===== src/rtl/bt656_pattern_gen.sv =====
// ---------------------------------------------------------------------------
// bt656_pattern_gen
//   625-line BT.656 (PAL, 8-bit 4:2:2) test-pattern source.  Emits EAV/SAV
//   timing reference codes with protection bits, blanking fill and one of
//   four selectable active-video patterns.  Serves as bring-up stimulus and
//   as an on-chip fallback source when no video decoder is fitted.
//
// Ports
//   bt_clock     in   1   27 MHz byte clock
//   reset        in   1   asynchronous, active-high
//   enable       in   1   run request; acted on in IDLE and at frame end
//   pattern_sel  in   2   0 grey, 1 luma ramp, 2 75% bars, 3 checkerboard
//   bt_data      out  8   BT.656 byte stream (registered)
//   frame_start  out  1   one-cycle pulse with the 0xFF of line-1 EAV
//   field        out  1   F bit of the line being output
//   active       out  1   high while bt_data carries active-video samples
//   line_num     out  10  line being output, 1..625
//
// All outputs are registered and mutually aligned: the byte computed for
// counter position n appears on bt_data one cycle after the counter held n.
// ---------------------------------------------------------------------------
module bt656_pattern_gen #(
    parameter int ACTIVE_SAMPLES = 1440,
    parameter int BLANK_SAMPLES  = 280,
    parameter int FRAME_LINES    = 625,
    parameter int BAR_PIXELS     = 90
) (
    input  logic       bt_clock,
    input  logic       reset,
    input  logic       enable,
    input  logic [1:0] pattern_sel,
    output logic [7:0] bt_data,
    output logic       frame_start,
    output logic       field,
    output logic       active,
    output logic [9:0] line_num
);

    // Horizontal landmarks: EAV at 0..3, blanking, SAV, then active samples.
    localparam logic [10:0] SAV_C    = 11'(BLANK_SAMPLES + 4);
    localparam logic [10:0] SAV1_C   = 11'(BLANK_SAMPLES + 5);
    localparam logic [10:0] SAV2_C   = 11'(BLANK_SAMPLES + 6);
    localparam logic [10:0] SAV3_C   = 11'(BLANK_SAMPLES + 7);
    localparam logic [10:0] ACT_C    = 11'(BLANK_SAMPLES + 8);
    localparam logic [10:0] H_LAST_C = 11'(ACTIVE_SAMPLES + BLANK_SAMPLES + 7);
    localparam logic [9:0]  L_LAST_C = 10'(FRAME_LINES);

    typedef enum logic [0:0] {
        ST_IDLE = 1'b0,
        ST_RUN  = 1'b1
    } state_t;

    // XY word of a timing reference code with its Hamming protection bits.
    function automatic logic [7:0] trs_xy(input logic f, input logic v, input logic h);
        trs_xy = {1'b1, f, v, h, v ^ h, f ^ h, f ^ v, f ^ v ^ h};
    endfunction

    // 75% colour bar table, {Y, Cb, Cr}, bar 0 (white) .. bar 7 (black).
    function automatic logic [23:0] bar_ycc(input logic [2:0] bar);
        case (bar)
            3'd0:    bar_ycc = {8'd180, 8'd128, 8'd128};
            3'd1:    bar_ycc = {8'd162, 8'd44,  8'd142};
            3'd2:    bar_ycc = {8'd131, 8'd156, 8'd44};
            3'd3:    bar_ycc = {8'd112, 8'd72,  8'd58};
            3'd4:    bar_ycc = {8'd84,  8'd184, 8'd198};
            3'd5:    bar_ycc = {8'd65,  8'd100, 8'd212};
            3'd6:    bar_ycc = {8'd35,  8'd212, 8'd114};
            3'd7:    bar_ycc = {8'd16,  8'd128, 8'd128};
            default: bar_ycc = {8'd16,  8'd128, 8'd128};
        endcase
    endfunction

    state_t      state_q, state_d;
    logic [10:0] h_cnt_q, h_cnt_d;
    logic [9:0]  line_q, line_d;
    logic [1:0]  pat_q, pat_d;
    logic [7:0]  bt_data_q, bt_data_d;
    logic        frame_start_q, frame_start_d;
    logic        field_q, field_d;
    logic        active_q, active_d;
    logic [9:0]  line_num_q, line_num_d;

    logic        f_s;
    logic        v_s;
    logic        run_s;
    logic        frame_top_s;
    logic        act_s;
    logic [7:0]  fill_s;
    logic [10:0] k_s;
    logic [9:0]  pixel_s;
    logic [9:0]  active_line_s;
    logic [2:0]  bar_s;
    logic [8:0]  ramp_sum_s;
    logic [7:0]  y_s;
    logic [7:0]  cb_s;
    logic [7:0]  cr_s;
    logic [23:0] ycc_s;
    logic [7:0]  video_s;
    logic [7:0]  byte_s;

    // Field/vertical-blanking decode and raster position of the current byte.
    always_comb begin
        f_s = (line_q >= 10'd313);
        v_s = (line_q <= 10'd22) ||
              ((line_q >= 10'd311) && (line_q <= 10'd335)) ||
              (line_q >= 10'd624);
        fill_s  = h_cnt_q[0] ? 8'h10 : 8'h80;
        k_s     = h_cnt_q - ACT_C;
        pixel_s = k_s[10:1];
        if (f_s) begin
            active_line_s = line_q - 10'd336;
        end else begin
            active_line_s = line_q - 10'd23;
        end
        act_s       = (!v_s) && (h_cnt_q >= ACT_C);
        run_s       = (state_q == ST_RUN) || enable;
        frame_top_s = run_s && (h_cnt_q == 11'd0) && (line_q == 10'd1);
    end

    // Colour bar index: the highest bar whose left edge the pixel has reached.
    always_comb begin
        bar_s = 3'd0;
        for (int i = 1; i < 8; i++) begin
            bar_s = ({22'd0, pixel_s} >= 32'(i * BAR_PIXELS)) ? 3'(i) : bar_s;
        end
    end

    // Active-video sample for the latched pattern; chroma phase picks Cb/Y/Cr/Y.
    always_comb begin
        ramp_sum_s = 9'd16 + {1'b0, pixel_s[9:2]};
        ycc_s      = bar_ycc(bar_s);
        case (pat_q)
            2'd0: begin
                y_s  = 8'h80;
                cb_s = 8'h80;
                cr_s = 8'h80;
            end
            2'd1: begin
                y_s  = (ramp_sum_s > 9'd235) ? 8'd235 : ramp_sum_s[7:0];
                cb_s = 8'h80;
                cr_s = 8'h80;
            end
            2'd2: begin
                y_s  = ycc_s[23:16];
                cb_s = ycc_s[15:8];
                cr_s = ycc_s[7:0];
            end
            2'd3: begin
                y_s  = (pixel_s[4] ^ active_line_s[4]) ? 8'd235 : 8'd16;
                cb_s = 8'h80;
                cr_s = 8'h80;
            end
            default: begin
                y_s  = 8'h80;
                cb_s = 8'h80;
                cr_s = 8'h80;
            end
        endcase
        case (k_s[1:0])
            2'd0:    video_s = cb_s;
            2'd2:    video_s = cr_s;
            default: video_s = y_s;
        endcase
    end

    // Byte for the current counter position: TRS words, blanking fill or video.
    always_comb begin
        if ((h_cnt_q == 11'd0) || (h_cnt_q == SAV_C)) begin
            byte_s = 8'hFF;
        end else if ((h_cnt_q == 11'd1) || (h_cnt_q == 11'd2) ||
                     (h_cnt_q == SAV1_C) || (h_cnt_q == SAV2_C)) begin
            byte_s = 8'h00;
        end else if (h_cnt_q == 11'd3) begin
            byte_s = trs_xy(f_s, v_s, 1'b1);
        end else if (h_cnt_q == SAV3_C) begin
            byte_s = trs_xy(f_s, v_s, 1'b0);
        end else if ((h_cnt_q < ACT_C) || v_s) begin
            byte_s = fill_s;
        end else begin
            byte_s = video_s;
        end
    end

    // Run/idle sequencing, raster counters, pattern latch and output staging.
    always_comb begin
        state_d       = state_q;
        h_cnt_d       = h_cnt_q;
        line_d        = line_q;
        pat_d         = pat_q;
        bt_data_d     = (bt_data_q == 8'h80) ? 8'h10 : 8'h80;
        frame_start_d = 1'b0;
        field_d       = 1'b0;
        active_d      = 1'b0;
        line_num_d    = line_q;
        if (run_s) begin
            // IDLE with enable set emits line-1 EAV in this very cycle.
            state_d       = ST_RUN;
            bt_data_d     = byte_s;
            frame_start_d = frame_top_s;
            field_d       = f_s;
            active_d      = act_s;
            if (frame_top_s) begin
                pat_d = pattern_sel;
            end else begin
                pat_d = pat_q;
            end
            if (h_cnt_q == H_LAST_C) begin
                h_cnt_d = 11'd0;
                if (line_q == L_LAST_C) begin
                    line_d  = 10'd1;
                    state_d = enable ? ST_RUN : ST_IDLE;
                end else begin
                    line_d = line_q + 10'd1;
                end
            end else begin
                h_cnt_d = h_cnt_q + 11'd1;
            end
        end else begin
            state_d = ST_IDLE;
            h_cnt_d = 11'd0;
            line_d  = 10'd1;
        end
    end

    // State and output registers; reset abandons any line in progress.
    always_ff @(posedge bt_clock or posedge reset) begin
        if (reset) begin
            state_q       <= ST_IDLE;
            h_cnt_q       <= 11'd0;
            line_q        <= 10'd1;
            pat_q         <= 2'd0;
            bt_data_q     <= 8'h80;
            frame_start_q <= 1'b0;
            field_q       <= 1'b0;
            active_q      <= 1'b0;
            line_num_q    <= 10'd1;
        end else begin
            state_q       <= state_d;
            h_cnt_q       <= h_cnt_d;
            line_q        <= line_d;
            pat_q         <= pat_d;
            bt_data_q     <= bt_data_d;
            frame_start_q <= frame_start_d;
            field_q       <= field_d;
            active_q      <= active_d;
            line_num_q    <= line_num_d;
        end
    end

    assign bt_data     = bt_data_q;
    assign frame_start = frame_start_q;
    assign field       = field_q;
    assign active      = active_q;
    assign line_num    = line_num_q;

endmodule


===== config.mk =====
export PLATFORM = asap7
export DESIGN_NAME = bt656_pattern_gen
export DESIGN_NICKNAME = d
export VERILOG_FILES = /design/src/rtl/bt656_pattern_gen.sv
export SDC_FILE = /design/constraint.sdc
export NUM_CORES = 1
export LEC_CHECK = 0
export ABC_CLOCK_PERIOD_IN_PS = 472
export BUFFER_PORTS_ARGS = -buffer_cell BUFx4_ASAP7_75t_R
export CORE_ASPECT_RATIO = 0.75
export CORE_MARGIN = 2
export CORE_UTILIZATION = 45
export CORNER = TC
export DETAILED_ROUTE_END_ITERATION = 8
export GPL_TIMING_DRIVEN = 1
export PLACE_DENSITY = 0.66
export SLEW_MARGIN = 10
export SYNTH_ARGS = -nofsm -noshare
export SYNTH_HDL_FRONTEND = slang
export SYNTH_SLANG_ARGS = --single-unit

===== constraint.sdc =====
# times in ps, capacitances in fF
create_clock -name bt_clock -period 472 [get_ports bt_clock]
set_input_delay 47.2 -clock bt_clock [delete_from_list [all_inputs] [get_ports bt_clock]]
set_output_delay 47.2 -clock bt_clock [all_outputs]
set_load 2 [all_outputs]

# Word-level counts from Yosys, hierarchy flattened

Memory sizes are Yosys's and may differ from the RTL's.
Cells that the tools add are included.

Order comparisons: 15
Equality and inequality tests: 16
Shifts and indexed selects: 0
Div/mod/pow operators: 0
Multipliers: 0
Bitwise gates (word level): 5
$add $sub $neg: 6
Reductions and logical operators: 18
Mux-type cells: 34

Operators with widths:

| kind                                                               | number |
|---|---|
| two-way mux 8 bit                                                  | 10 |
| greater-or-equal comparator 10 x 9 -> 1 bit, second input constant | 5 |
| case mux 8 bit (2 select lines)                                    | 3 |
| equality test 11 x 9 -> 1 bit, second input constant               | 4 |
| case mux 8 bit (4 select lines)                                    | 1 |
| greater-or-equal comparator 10 bit, second input constant          | 3 |
| two-way mux 10 bit                                                 | 3 |
| equality test 11 x 2 -> 1 bit, second input constant               | 2 |
| two-way mux 11 bit                                                 | 2 |
| two-way mux 3 bit                                                  | 4 |
| adder 11 x 1 -> 11 bit, second input constant                      | 1 |
| equality test 11 x 1 -> 1 bit, second input constant               | 1 |
| equality test 11 bit, second input constant                        | 1 |
| greater-or-equal comparator 11 x 9 -> 1 bit, second input constant | 1 |
| zero test 11 bit                                                   | 1 |
| < comparator 11 x 9 -> 1 bit, second input constant                | 1 |
| subtractor 11 x 9 -> 11 bit, second input constant                 | 1 |
| adder 10 x 1 -> 10 bit, second input constant                      | 1 |
| equality test 10 x 1 -> 1 bit, second input constant               | 1 |
| equality test 10 bit, second input constant                        | 1 |
| greater-or-equal comparator 10 x 7 -> 1 bit, second input constant | 1 |
| greater-or-equal comparator 10 x 8 -> 1 bit, second input constant | 1 |
| <= comparator 10 x 5 -> 1 bit, second input constant               | 1 |
| <= comparator 10 x 9 -> 1 bit, second input constant               | 1 |
| 18 further kinds                                                   | 43 |

Logic and storage cells: 104
ROM bits: 160
Latch bits: 0
Memories: 1
Output and inout bits: 21
Bits in registers: 45
Memory bits (writable): 0

Memory list:

| memory           | depth | bits a word | rd ports | clocked after Yosys merged registers in | wr ports | RTL line | source |
|---|---|---|---|---|---|---|---|
| (name not given) | 8     | 20          | 1        | 0                                       | 0        | 60       | `case (bar)` |

# Logic depth before layout (Yosys ltp)

Gate-level depths: netlist of the first run.
An unclocked memory read counts as a cell.

Word-level depth: 18
Depth in mapped cells: 11
Gate-level depth less buffers: 9

# Worst setup path before layout of the first run

OpenSTA, ideal clock, no wires.

Path type: register -> register
From: register h_cnt_q[6]
To: register bt_data_q[6] (netlist: bt_data[6])
Cell stages (with the launch flop): 11
Path buffers: 1
Slack: 96.2 ps
Arrival: 348.2 ps
Clock period less this slack: 375.8 ps
Cell sequence: DFFASRHQNx1 BUFx2 NAND2x1 AND3x1 OA211x2 OA21x2 AO31x2 NAND2x1 OR3x1 OA211x2 AOI221x1

Word-level cells in the longest chain between the ends: 18

RTL lines:

| what                                                                               | RTL line | source |
|---|---|---|
| start, declared                                                                    | 74       | `logic [10:0] h_cnt_q, h_cnt_d;` |
| start signal, assigned                                                             | 239      | `h_cnt_q <= h_cnt_d;` |
| subtractor 11 x 9 -> 11 bit                                                        | 108      | `k_s = h_cnt_q - ACT_C;` |
| greater-or-equal comparator 10 x 7 -> 1 bit                                        | 124      | `bar_s = ({22'd0, pixel_s} >= 32'(i * BAR_PIXELS)) ? 3'(i) : bar_s;` |
| two-way mux 1 bit                                                                  | 124      |  |
| two-way mux 2 bit (2 in series)                                                    | 124      |  |
| two-way mux 3 bit (4 in series)                                                    | 124      |  |
| memory read (8 x 20 bit)                                                           | -        |  |
| case mux 8 bit (4 select lines) or case mux 8 bit (2 select lines) (tied branches) | 132      | `case (pat_q)` |
| case mux 8 bit (2 select lines)                                                    | 159      | `case (k_s[1:0])` |
| two-way mux 8 bit                                                                  | 177      | `end else if ((h_cnt_q < ACT_C) \|\| v_s) begin` |
| two-way mux 8 bit                                                                  | 175      | `end else if (h_cnt_q == SAV3_C) begin` |
| two-way mux 8 bit                                                                  | 173      | `end else if (h_cnt_q == 11'd3) begin` |
| two-way mux 8 bit                                                                  | 170      | `end else if ((h_cnt_q == 11'd1) \|\| (h_cnt_q == 11'd2) \|\|` |
| two-way mux 8 bit *                                                                | 168      | `if ((h_cnt_q == 11'd0) \|\| (h_cnt_q == SAV_C)) begin` |
| two-way mux 8 bit *                                                                | 195      | `if (run_s) begin` |
| net bt_data_d[6]                                                                   | 77       | `logic [7:0] bt_data_q, bt_data_d;` |
| end signal, assigned                                                               | 242      | `bt_data_q <= bt_data_d;` |
| end, declared                                                                      | 77       |  |

The timed path passes the listed nets; every way through them passes the cells marked *. The select of a mux whose other input is x is not followed.
A chain may end at the register's enable or synchronous reset.

# Worst setup path in the final report of the first run

From: register h_cnt_q[7]
To: register bt_data_q[1] (netlist: bt_data[1])

The elaborated chain is that of the path after synthesis.

==> results of run 1 <==
worst register-to-register path, stage delays in order, from the launching register on:
cell	delay [ps]
DFFASRHQNx1	103
OR4x1	61
OA22x2	33
AO22x1	26
OA21x2	26
AO31x2	34
XNOR2x1	40
AO21x1	30
AO221x1	29
OA211x2	35
final timing paths:
path / start / to / slack (ps) / depth (start not counted)
worst max-delay path: h_cnt_q[7] / bt_data[1] / 51 / 9
max in group asynchronous: reset / line_num_d[0] / 343 / 2
worst max register to register: h_cnt_q[7] / bt_data[1] / 51 / 9
min in group asynchronous: reset / line_num[6] / 38 / 2
worst min register to register: line_num_d[2] / line_num[2] / 74 / 1
worst min-delay path: enable / state_q / 17 / 2
sequential cells by signal (all words and copies together), names as in the netlist:
name,flops
h_cnt_q,11
line_num,10
line_num_d,10
bt_data,8
pat_q,2
active,1
field,1
frame_start,1
state_q,1
power breakdown:
group	internal [W]	switching, W	total (W)	leakage [nW]
logic	0.000000815	0.00000502	0.00000588	46.0
clock network	0.0000290	0.0000358	0.0000649	0.981
registers	0.0000678	0	0.0000678	6.96
cells in the mapped netlist:
cell	number	area, um^2
INVx1	57	2.49
DFFASRHQNx1	45	17.1
AND3x1	33	2.89
AO21x1	33	2.89
NAND2x1	31	2.71
OR3x1	28	2.45
AND2x2	23	2.01
OA21x2	19	1.94
BUFx2	17	1.24
NOR2x1	16	1.40
AND4x1	14	1.43
OA211x2	14	1.63
OR2x2	13	1.14
OR4x1	10	1.02
XNOR2x2	10	1.60
OAI21x1	8	0.933
XOR2x2	3	0.481
AND5x1	2	0.233
AO31x2	2	0.467
AOI21x1	2	0.233
AOI22x1	2	0.292
BUFx3	2	0.175
BUFx6f	2	0.292
NAND3x1	2	0.321
OA31x2	2	0.437
AND4x2	1	0.117
AO221x1	1	0.146
AO22x1	1	0.131
AOI211x1	1	0.175
AOI221x1	1	0.204
BUFx4	1	0.102
BUFx4f	1	0.117
OA222x2	1	0.175
OA22x2	1	0.146
OA33x2	1	0.146
OR4x2	1	0.117
TIEHIx1	1	0.0437
XNOR2x1	1	0.175
layout by cell type, fill, tap and decap left out, types with 3 or more instances in the layout:
| cell type | instances |
|---|---|
| TIEHIx1 | 45 |
| AND4x1 | 14 |
| OR3x1 | 28 |
| XNOR2x2 | 10 |
| XOR2x2 | 3 |
| OAI21x1 | 8 |
| OA211x2 | 14 |
| OA21x2 | 19 |
| AND3x1 | 33 |
| OR4x1 | 10 |
| OR2x2 | 13 |
| INVx1 | 56 |
| AO21x1 | 33 |
| BUFx3 | 11 |
| NOR2x1 | 16 |
| BUFx4 | 30 |
| AND2x2 | 23 |
| NAND2x1 | 31 |
| DFFASRHQNx1 | 45 |
metal layers:
metal | GRT usage (%) | up-vias | share of wire (%)
M7 | 0 | - | 0
M6 | 0 | 0 | 0
M5 | 0.833 | 0 | 1.7
M4 | 1.44 | 19 | 7.9
M3 | 10.9 | 185 | 46
M2 | 14.3 | 2019 | 44
M1 | - | 1451 | -
cell type report:
| type | count | area (um^2) | share of cell area [%] |
|---|---|---|---|
| multi-input combinational | 277 | 28.0 | 50.2 |
| tap | 66 | 1.92 | 3.45 |
| clock buffer | 6 | 0.714 | 1.28 |
| timing repair buffer | 36 | 3.51 | 6.30 |
| inverter | 57 | 2.51 | 4.49 |
| sequential | 45 | 17.1 | 30.6 |
| clock inverter | 1 | 0.0729 | 0.131 |
| tie | 45 | 1.97 | 3.53 |
stage by stage:
step	hold slack (ps)	total power, W	util [%]	worst slack [ps]	std cells
3_3_place_gp	74.0	0.0000759	51.3	62.8	526
6_report	16.9	0.000139	52.0	51.2	533
3_5_place_dp	74.1	0.0000760	51.3	57.8	526
5_1_grt	13.8	0.000145	52.0	43.1	533
4_1_cts	16.1	0.000140	52.0	53.3	533
2_1_floorplan	57.5	0.0000745	-	96.3	447
cell families after synthesis:
kind of cell           count (synthesis)  synth area share (%)
AO/OA/AOI/OAI                         89                  20.1
other                                  1                0.0883
buffers and inverters                 80                  8.91
XOR/XNOR                              14                  4.56
AND/OR/NAND/NOR                      174                  32.0
flip-flops                            45                  34.4
==> run metrics, run 1 <==
synthesized area per cell 0.123 um^2; DR WL/cell 1.86 um; Routed WL 989 um; layout cell share with drive strength beyond 1 28.9%; Hold Crit Class in -> reg; grt ovf 0; Mapped Cells 403; M4 WL post-DR 78 um; flops & latches, synth 45; area of the die 211 um^2; Hold Buf Count CTS 0; Total Routing Usage GR 5.69%; Seq/Total Area, Yosys 34.4%; vias in the first global route 3181; Rows 33; Leakage 54.0 nW; die width 16.1 um; RD Place Congestion 0.539; worst vdd ir 1270 uV; post-CTS setup buffer count 0; CP Max Fanout 13; core area 107 um^2; CP max stage cell DFFASRHQNx1; Layout area overhead 12.6%; Worst-Margin Slew 199 ps; final instance area 55.8 um^2; Clock Tree Root BUFx4; largest net degree at the start of global routing 46; H-tree level count 2; crit path launch type register; Port Buf Inserts 25; Hold Violations, Final 0; crit end category register; # diodes 0; DR DRC count 0; Finish-stage setup viols 0; critical path's largest stage delay 103 ps; final period demand of the worst path 421 ps; setup TNS 0 ps; CP bufs+invs 0; Arrival @ worst endpoint 473 ps; worst path cell trace OR4x1 -> OA22x2 -> AO22x1 -> OA21x2 -> AO31x2 -> XNOR2x1 -> AO21x1 -> AO221x1 -> OA211x2; Placed Area 55.0 um^2; RSZ-0062 raised after global routing no; CTS sink count 45; CTS tree built; number of library cell types mapped by synthesis 38; global-route wire length before repair 1590 um; post-route antenna net violation count 0; post-CTS sizing 0; clock-pin transition on the worst setup and hold timing paths 26 ps; pwr dens 2480 nW/um^2; Starting Density 46.2%; fin crit share 89.1%; Ys Warns 1; Slew Viols, Final 0; outcome finished clean; initial DRC count 95; final-layout fill cell count 617; M2 WL 436 um; critical path class reg -> reg; Vias/cell 6.89; max-cap violations 0; CTS buffer count 5; DR vias 3674; clock skew 4.42 ps; M3 routed WL 457 um; Skew-Pair Late Insertion Delay 58 ps; DP HPWL 783 um; cell family with most CP delay compound AO/OA/AOI/OAI gates; fin nets 472; Worst slew margin 37.7%; I/O pin total 26; Post-Syn Area 49.6 um^2; Max Fclk 2380 MHz; clock buffer depth 2; drt first pass iters 3; WP data required 524 ps; Die H 13.1 um
Power figures use the tool's default switching activity.
==> run 2: changes to the inputs <==
==> constraint.sdc (replaced) <==
# times in ps, capacitances in fF
create_clock -name bt_clock -period 472 [get_ports bt_clock]
set_input_delay 141.6 -clock bt_clock [delete_from_list [all_inputs] [get_ports bt_clock]]
set_output_delay 141.6 -clock bt_clock [all_outputs]
set_load 2 [all_outputs]
==> run 2 against run 1 <==
  * Critical path depth unchanged
  * Count of clock-buffer cells in the layout increased by 1
  * Die area unchanged
  * Critical path type unchanged
  * Largest power group unchanged
  * Highest routed layer unchanged
==> run metrics, run 2 (same netlist as run 1, synthesis figures left out) <==
outcome finished clean; DR DRC count 0; critical path class reg -> reg; worst path cell trace OR4x1 -> OA22x2 -> AO22x1 -> OA21x2 -> AO31x2 -> XNOR2x1 -> AO21x1 -> AO221x1 -> OA211x2; clock skew 3.57 ps; CTS sink count 45; global-route wire length before repair 1610 um; post-CTS sizing 0; max reg flops 11; clock-pin transition on the worst setup and hold timing paths 26 ps; RSZ-0062 raised after global routing no; final instance area 55.9 um^2; final period demand of the worst path 423 ps; Layout area overhead 12.9%; CTS buffer count 5; Hold Crit Class reg -> reg; DP HPWL 808 um; area of the die 211 um^2; cell family with most CP delay compound AO/OA/AOI/OAI gates; Die H 13.1 um; Routed WL 1020 um; fin crit share 89.7%; clock buffer depth 2; Finish-stage setup viols 0; Rows 33; Starting Density 46.2%; critical path's largest stage delay 102 ps; top layer used by detailed routing M5; final-layout fill cell count 586; M3 routed WL 459 um; Placed Area 55.1 um^2; crit path launch type register; initial DRC count 145; grt ovf 0; RD Place Congestion 0.543; Slew Viols, Final 0; most common cell after layout, fill and taps aside INVx1; die width 16.1 um; pwr dens 2480 nW/um^2; Clock Tree Root BUFx4; core area 107 um^2; post-CTS setup buffer count 0; CP Max Fanout 13; drt first pass iters 4; Biggest register h_cnt_q; crit end category register; CP max stage cell DFFASRHQNx1; setup TNS 0 ps; Worst-Margin Slew 129 ps; Port Buf Inserts 25; CP bufs+invs 0; DR WL/cell 1.91 um; M2 WL 443 um; M4 WL post-DR 99 um; Core Util, Final 52.1%; worst vdd ir 1000 uV; vias in the first global route 3176; largest net degree at the start of global routing 29; layout cell share with drive strength beyond 1 29.2%; Leakage 54.1 nW; post-route antenna net violation count 0; DR vias 3732; I/O pin total 26; most frequent cells in the layout 56 x INVx1, 45 x DFFASRHQNx1, 45 x TIEHIx1; Hold Violations, Final 0; H-tree level count 2; # diodes 0; Vias/cell 6.98; Max Fclk 2360 MHz; max-cap violations 0; fin nets 473; Worst slew margin 59.8%; Arrival @ worst endpoint 476 ps; Register Area 17.1 um^2; Hold Buf Count CTS 0; Skew-Pair Late Insertion Delay 58 ps; CTS tree built; multi-input logic area 28.0 um^2; Hold WS 74.4 ps; Total Routing Usage GR 5.78%; WP data required 524 ps
==> run 2: layout make-up <==
type | instances | area share [%]
Timing Repair Buffer | 37 | 6.44
Tap cell | 66 | 3.44
Inverter | 57 | 4.48
Clock inverter | 1 | 0.130
Tie cell | 45 | 3.52
Multi-Input combinational cell | 277 | 50.1
Sequential cell | 45 | 30.5
Clock buffer | 7 | 1.36
==> run 2: metal layers <==
| metal | up-vias | track usage (%) |
|---|---|---|
| M6 | 0 | 0 |
| M2 | 2061 | 14.9 |
| M7 | - | 0 |
| M4 | 16 | 1.53 |
| M3 | 201 | 10.7 |
| M1 | 1454 | - |
| M5 | 0 | 0.972 |
==> run 2: per-stage QoR <==
| stage | power, W | setup slack [ps] | std cells |
|---|---|---|---|
| detailed placement | 0.0000761 | 56.5 | 527 |
| floorplan | 0.0000745 | 96.3 | 447 |
| finish | 0.000139 | 48.7 | 535 |
| CTS | 0.000140 | 52.5 | 535 |
| global route | 0.000144 | 42.9 | 535 |
| global placement | 0.0000761 | 62.6 | 527 |
==> run 2: worst register-to-register path, stage by stage (launching register included) <==
cell and delay (ps):
DFFASRHQNx1 102, OR4x1 62, OA22x2 33, AO22x1 26, OA21x2 26, AO31x2 34, XNOR2x1 39, AO21x1 31
AO221x1 30, OA211x2 35
==> run 2: power by group <==
group	switching, W	total, W	internal [W]
Combinational	0.00000508	0.00000610	0.000000979
Clock	0.0000356	0.0000648	0.0000292
Sequential	0	0.0000678	0.0000678
==> run 2: final timing paths <==
kind / startpoint / end / slack [ps] / cells past startpoint
min reg2reg: line_num_d[7] / line_num[7] / 74 / 1
min in group asynchronous: reset / line_num[4] / 113 / 2
min: line_num_d[7] / line_num[7] / 74 / 1
max: h_cnt_q[6] / bt_data[1] / 49 / 9
max in group asynchronous: reset / bt_data[1] / 271 / 3
max reg2reg: h_cnt_q[6] / bt_data[1] / 49 / 9
==> run 3: changes to the inputs <==
--- a/config.mk
+++ b/config.mk
@@ -5,7 +5,6 @@
 export SDC_FILE = /design/constraint.sdc
 export NUM_CORES = 1
 export LEC_CHECK = 0
-export ABC_CLOCK_PERIOD_IN_PS = 472
 export BUFFER_PORTS_ARGS = -buffer_cell BUFx4_ASAP7_75t_R
 export CORE_ASPECT_RATIO = 0.75
 export CORE_MARGIN = 2
@@ -14,6 +13,7 @@
 export DETAILED_ROUTE_END_ITERATION = 8
 export GPL_TIMING_DRIVEN = 1
 export PLACE_DENSITY = 0.66
+export REMOVE_ABC_BUFFERS = 1
 export SLEW_MARGIN = 10
 export SYNTH_ARGS = -nofsm -noshare
 export SYNTH_HDL_FRONTEND = slang
==> run 3 against run 2 <==
  * Worst hold slack got worse by 1.5 ps
  * Cell count fell by 0.19%
  * Global-route usage barely moved
  * Power rose by 0.18%
  * Final area barely moved
  * Maximum frequency rose by 1.0%
  * Count of clock-buffer cells in the layout fell by 1
  * Combinational power barely moved
  * Core utilization barely moved
  * Routed wire length fell by 2.4%
  * Critical path type unchanged
  * Critical endpoint unchanged
  * Largest cell class unchanged
==> run metrics, run 3 (same netlist as run 1, synthesis figures left out) <==
clock skew 3.86 ps; setup TNS 0 ps; Worst Reg-to-Reg Cells 9; post-CTS setup buffer count 0; Worst slew margin 51.5%; crit end category register; RD Place Congestion 0.560; core area 107 um^2; Clock Tree Root BUFx4; Vias/cell 6.97; H-tree level count 2; worst vdd ir 1510 uV; critical path class reg -> reg; global-route wire length before repair 1610 um; I/O pin total 26; most frequent cells in the layout 56 x INVx1, 45 x DFFASRHQNx1, 45 x TIEHIx1; Starting Density 46.2%; most common cell after layout, fill and taps aside INVx1; switch share 29.6%; CTS sink count 45; DR vias 3724; final-layout fill cell count 622; Biggest register h_cnt_q; Worst Slack Setup Final 52.9 ps; fin crit share 88.8%; WP data required 525 ps; max reg flops 11; Sequential Power Share 48.8%; outcome finished clean; Port Buf Inserts 25; Slew Viols, Final 0; CP Max Fanout 13; DR DRC count 0; die width 16.1 um; # diodes 0; CTS tree built; Hold Violations, Final 0; pwr dens 2490 nW/um^2; crit path launch type register; DR WL/cell 1.87 um; largest net degree at the start of global routing 34; Placement Setup Slack 57.2 ps; grt ovf 0; Skew-Pair Late Insertion Delay 57 ps; final period demand of the worst path 419 ps; Die H 13.1 um; cell count of the worst hold path 1; drt first pass iters 3; Worst-Margin Slew 155 ps; clock-pin transition on the worst setup and hold timing paths 25 ps; clock network fraction of total power 46.8%; vias in the first global route 3262; initial DRC count 137; Hold Buf Count CTS 0; layout cell share with drive strength beyond 1 29.1%; NetSw 0.0000411 W; DP HPWL 790 um; Total Routing Usage GR 5.78%; Hold Crit Class reg -> reg; Routed WL 997 um; Rows 33; Leakage 54.1 nW; post-CTS sizing 0; Internal Power 0.0000978 W; RSZ-0062 raised after global routing no; max-cap violations 0; fin nets 473; post-route antenna net violation count 0; Arrival @ worst endpoint 473 ps; Combinational Power Share 4.4%; CTS buffer count 5; Max Fclk 2390 MHz; Finish-stage setup viols 0; clock buffer depth 2; area of the die 211 um^2; Layout area overhead 12.8%
-- run 3: per-stage QoR --
stage / instances / utilization [%] / power [W] / instance area [um^2] / hold WS (ps)
2_1_floorplan: 424 / - / 0.0000745 / 49.6 / 65.1
3_3_place_gp: 527 / 51.4 / 0.0000761 / 55.1 / 73.3
3_5_place_dp: 527 / 51.4 / 0.0000761 / 55.1 / 74.2
4_1_cts: 534 / 52.1 / 0.000140 / 55.9 / 73.4
5_1_grt: 534 / 52.1 / 0.000144 / 55.9 / 79.1
6_report: 534 / 52.1 / 0.000139 / 55.9 / 72.9
-- run 3: final timing paths --
kind / slack [ps] / startpoint / end
worst max-delay path: 53 / h_cnt_q[6] / bt_data[1]
worst min register to register: 73 / line_num_d[3] / line_num[3]
max in group asynchronous: 266 / reset / line_num_d[4]
min in group asynchronous: 119 / reset / field
worst min-delay path: 73 / line_num_d[3] / line_num[3]
worst max register to register: 53 / h_cnt_q[6] / bt_data[1]
-- run 3: critical path, cell delays in order (launching register included) --
cell and delay, ps:
DFFASRHQNx1 101, OR4x1 61, OA22x2 33, AO22x1 26
OA21x2 26, AO31x2 34, XNOR2x1 38, AO21x1 30
AO221x1 29, OA211x2 35
-- run 3: power groups by stage --
stage	Combinational [W]	Sequential (W)	Clock (W)
after CTS	0.00000605	0.0000678	0.0000662
after floorplan	0.00000439	0.0000701	0
after detailed placement	0.00000605	0.0000701	0
after global placement	0.00000603	0.0000701	0
final	0.00000608	0.0000678	0.0000651
after global routing	0.00000673	0.0000677	0.0000697
-- run 3: area by class of cell --
| class | count | area [um^2] | area share [%] |
|---|---|---|---|
| flip-flops and latches | 45 | 17.1 | 30.5 |
| clock buffers | 6 | 0.714 | 1.28 |
| multi-input cells | 277 | 28.0 | 50.2 |
| tie cells | 45 | 1.97 | 3.52 |
| inverters | 57 | 2.51 | 4.49 |
| well taps | 66 | 1.92 | 3.44 |
| clock inverters | 1 | 0.0729 | 0.130 |
| repair buffers | 37 | 3.60 | 6.44 |
-- run 3: routing by layer --
metal / vias to the layer above / GRT usage (%) / wire length [um]
M1: 1453 / - / -
M2: 2063 / 14.7 / 436
M3: 192 / 11.0 / 463
M4: 16 / 1.49 / 84
M5: 0 / 0.714 / 13
M6: 0 / 0 / 0
M7: - / 0 / 0
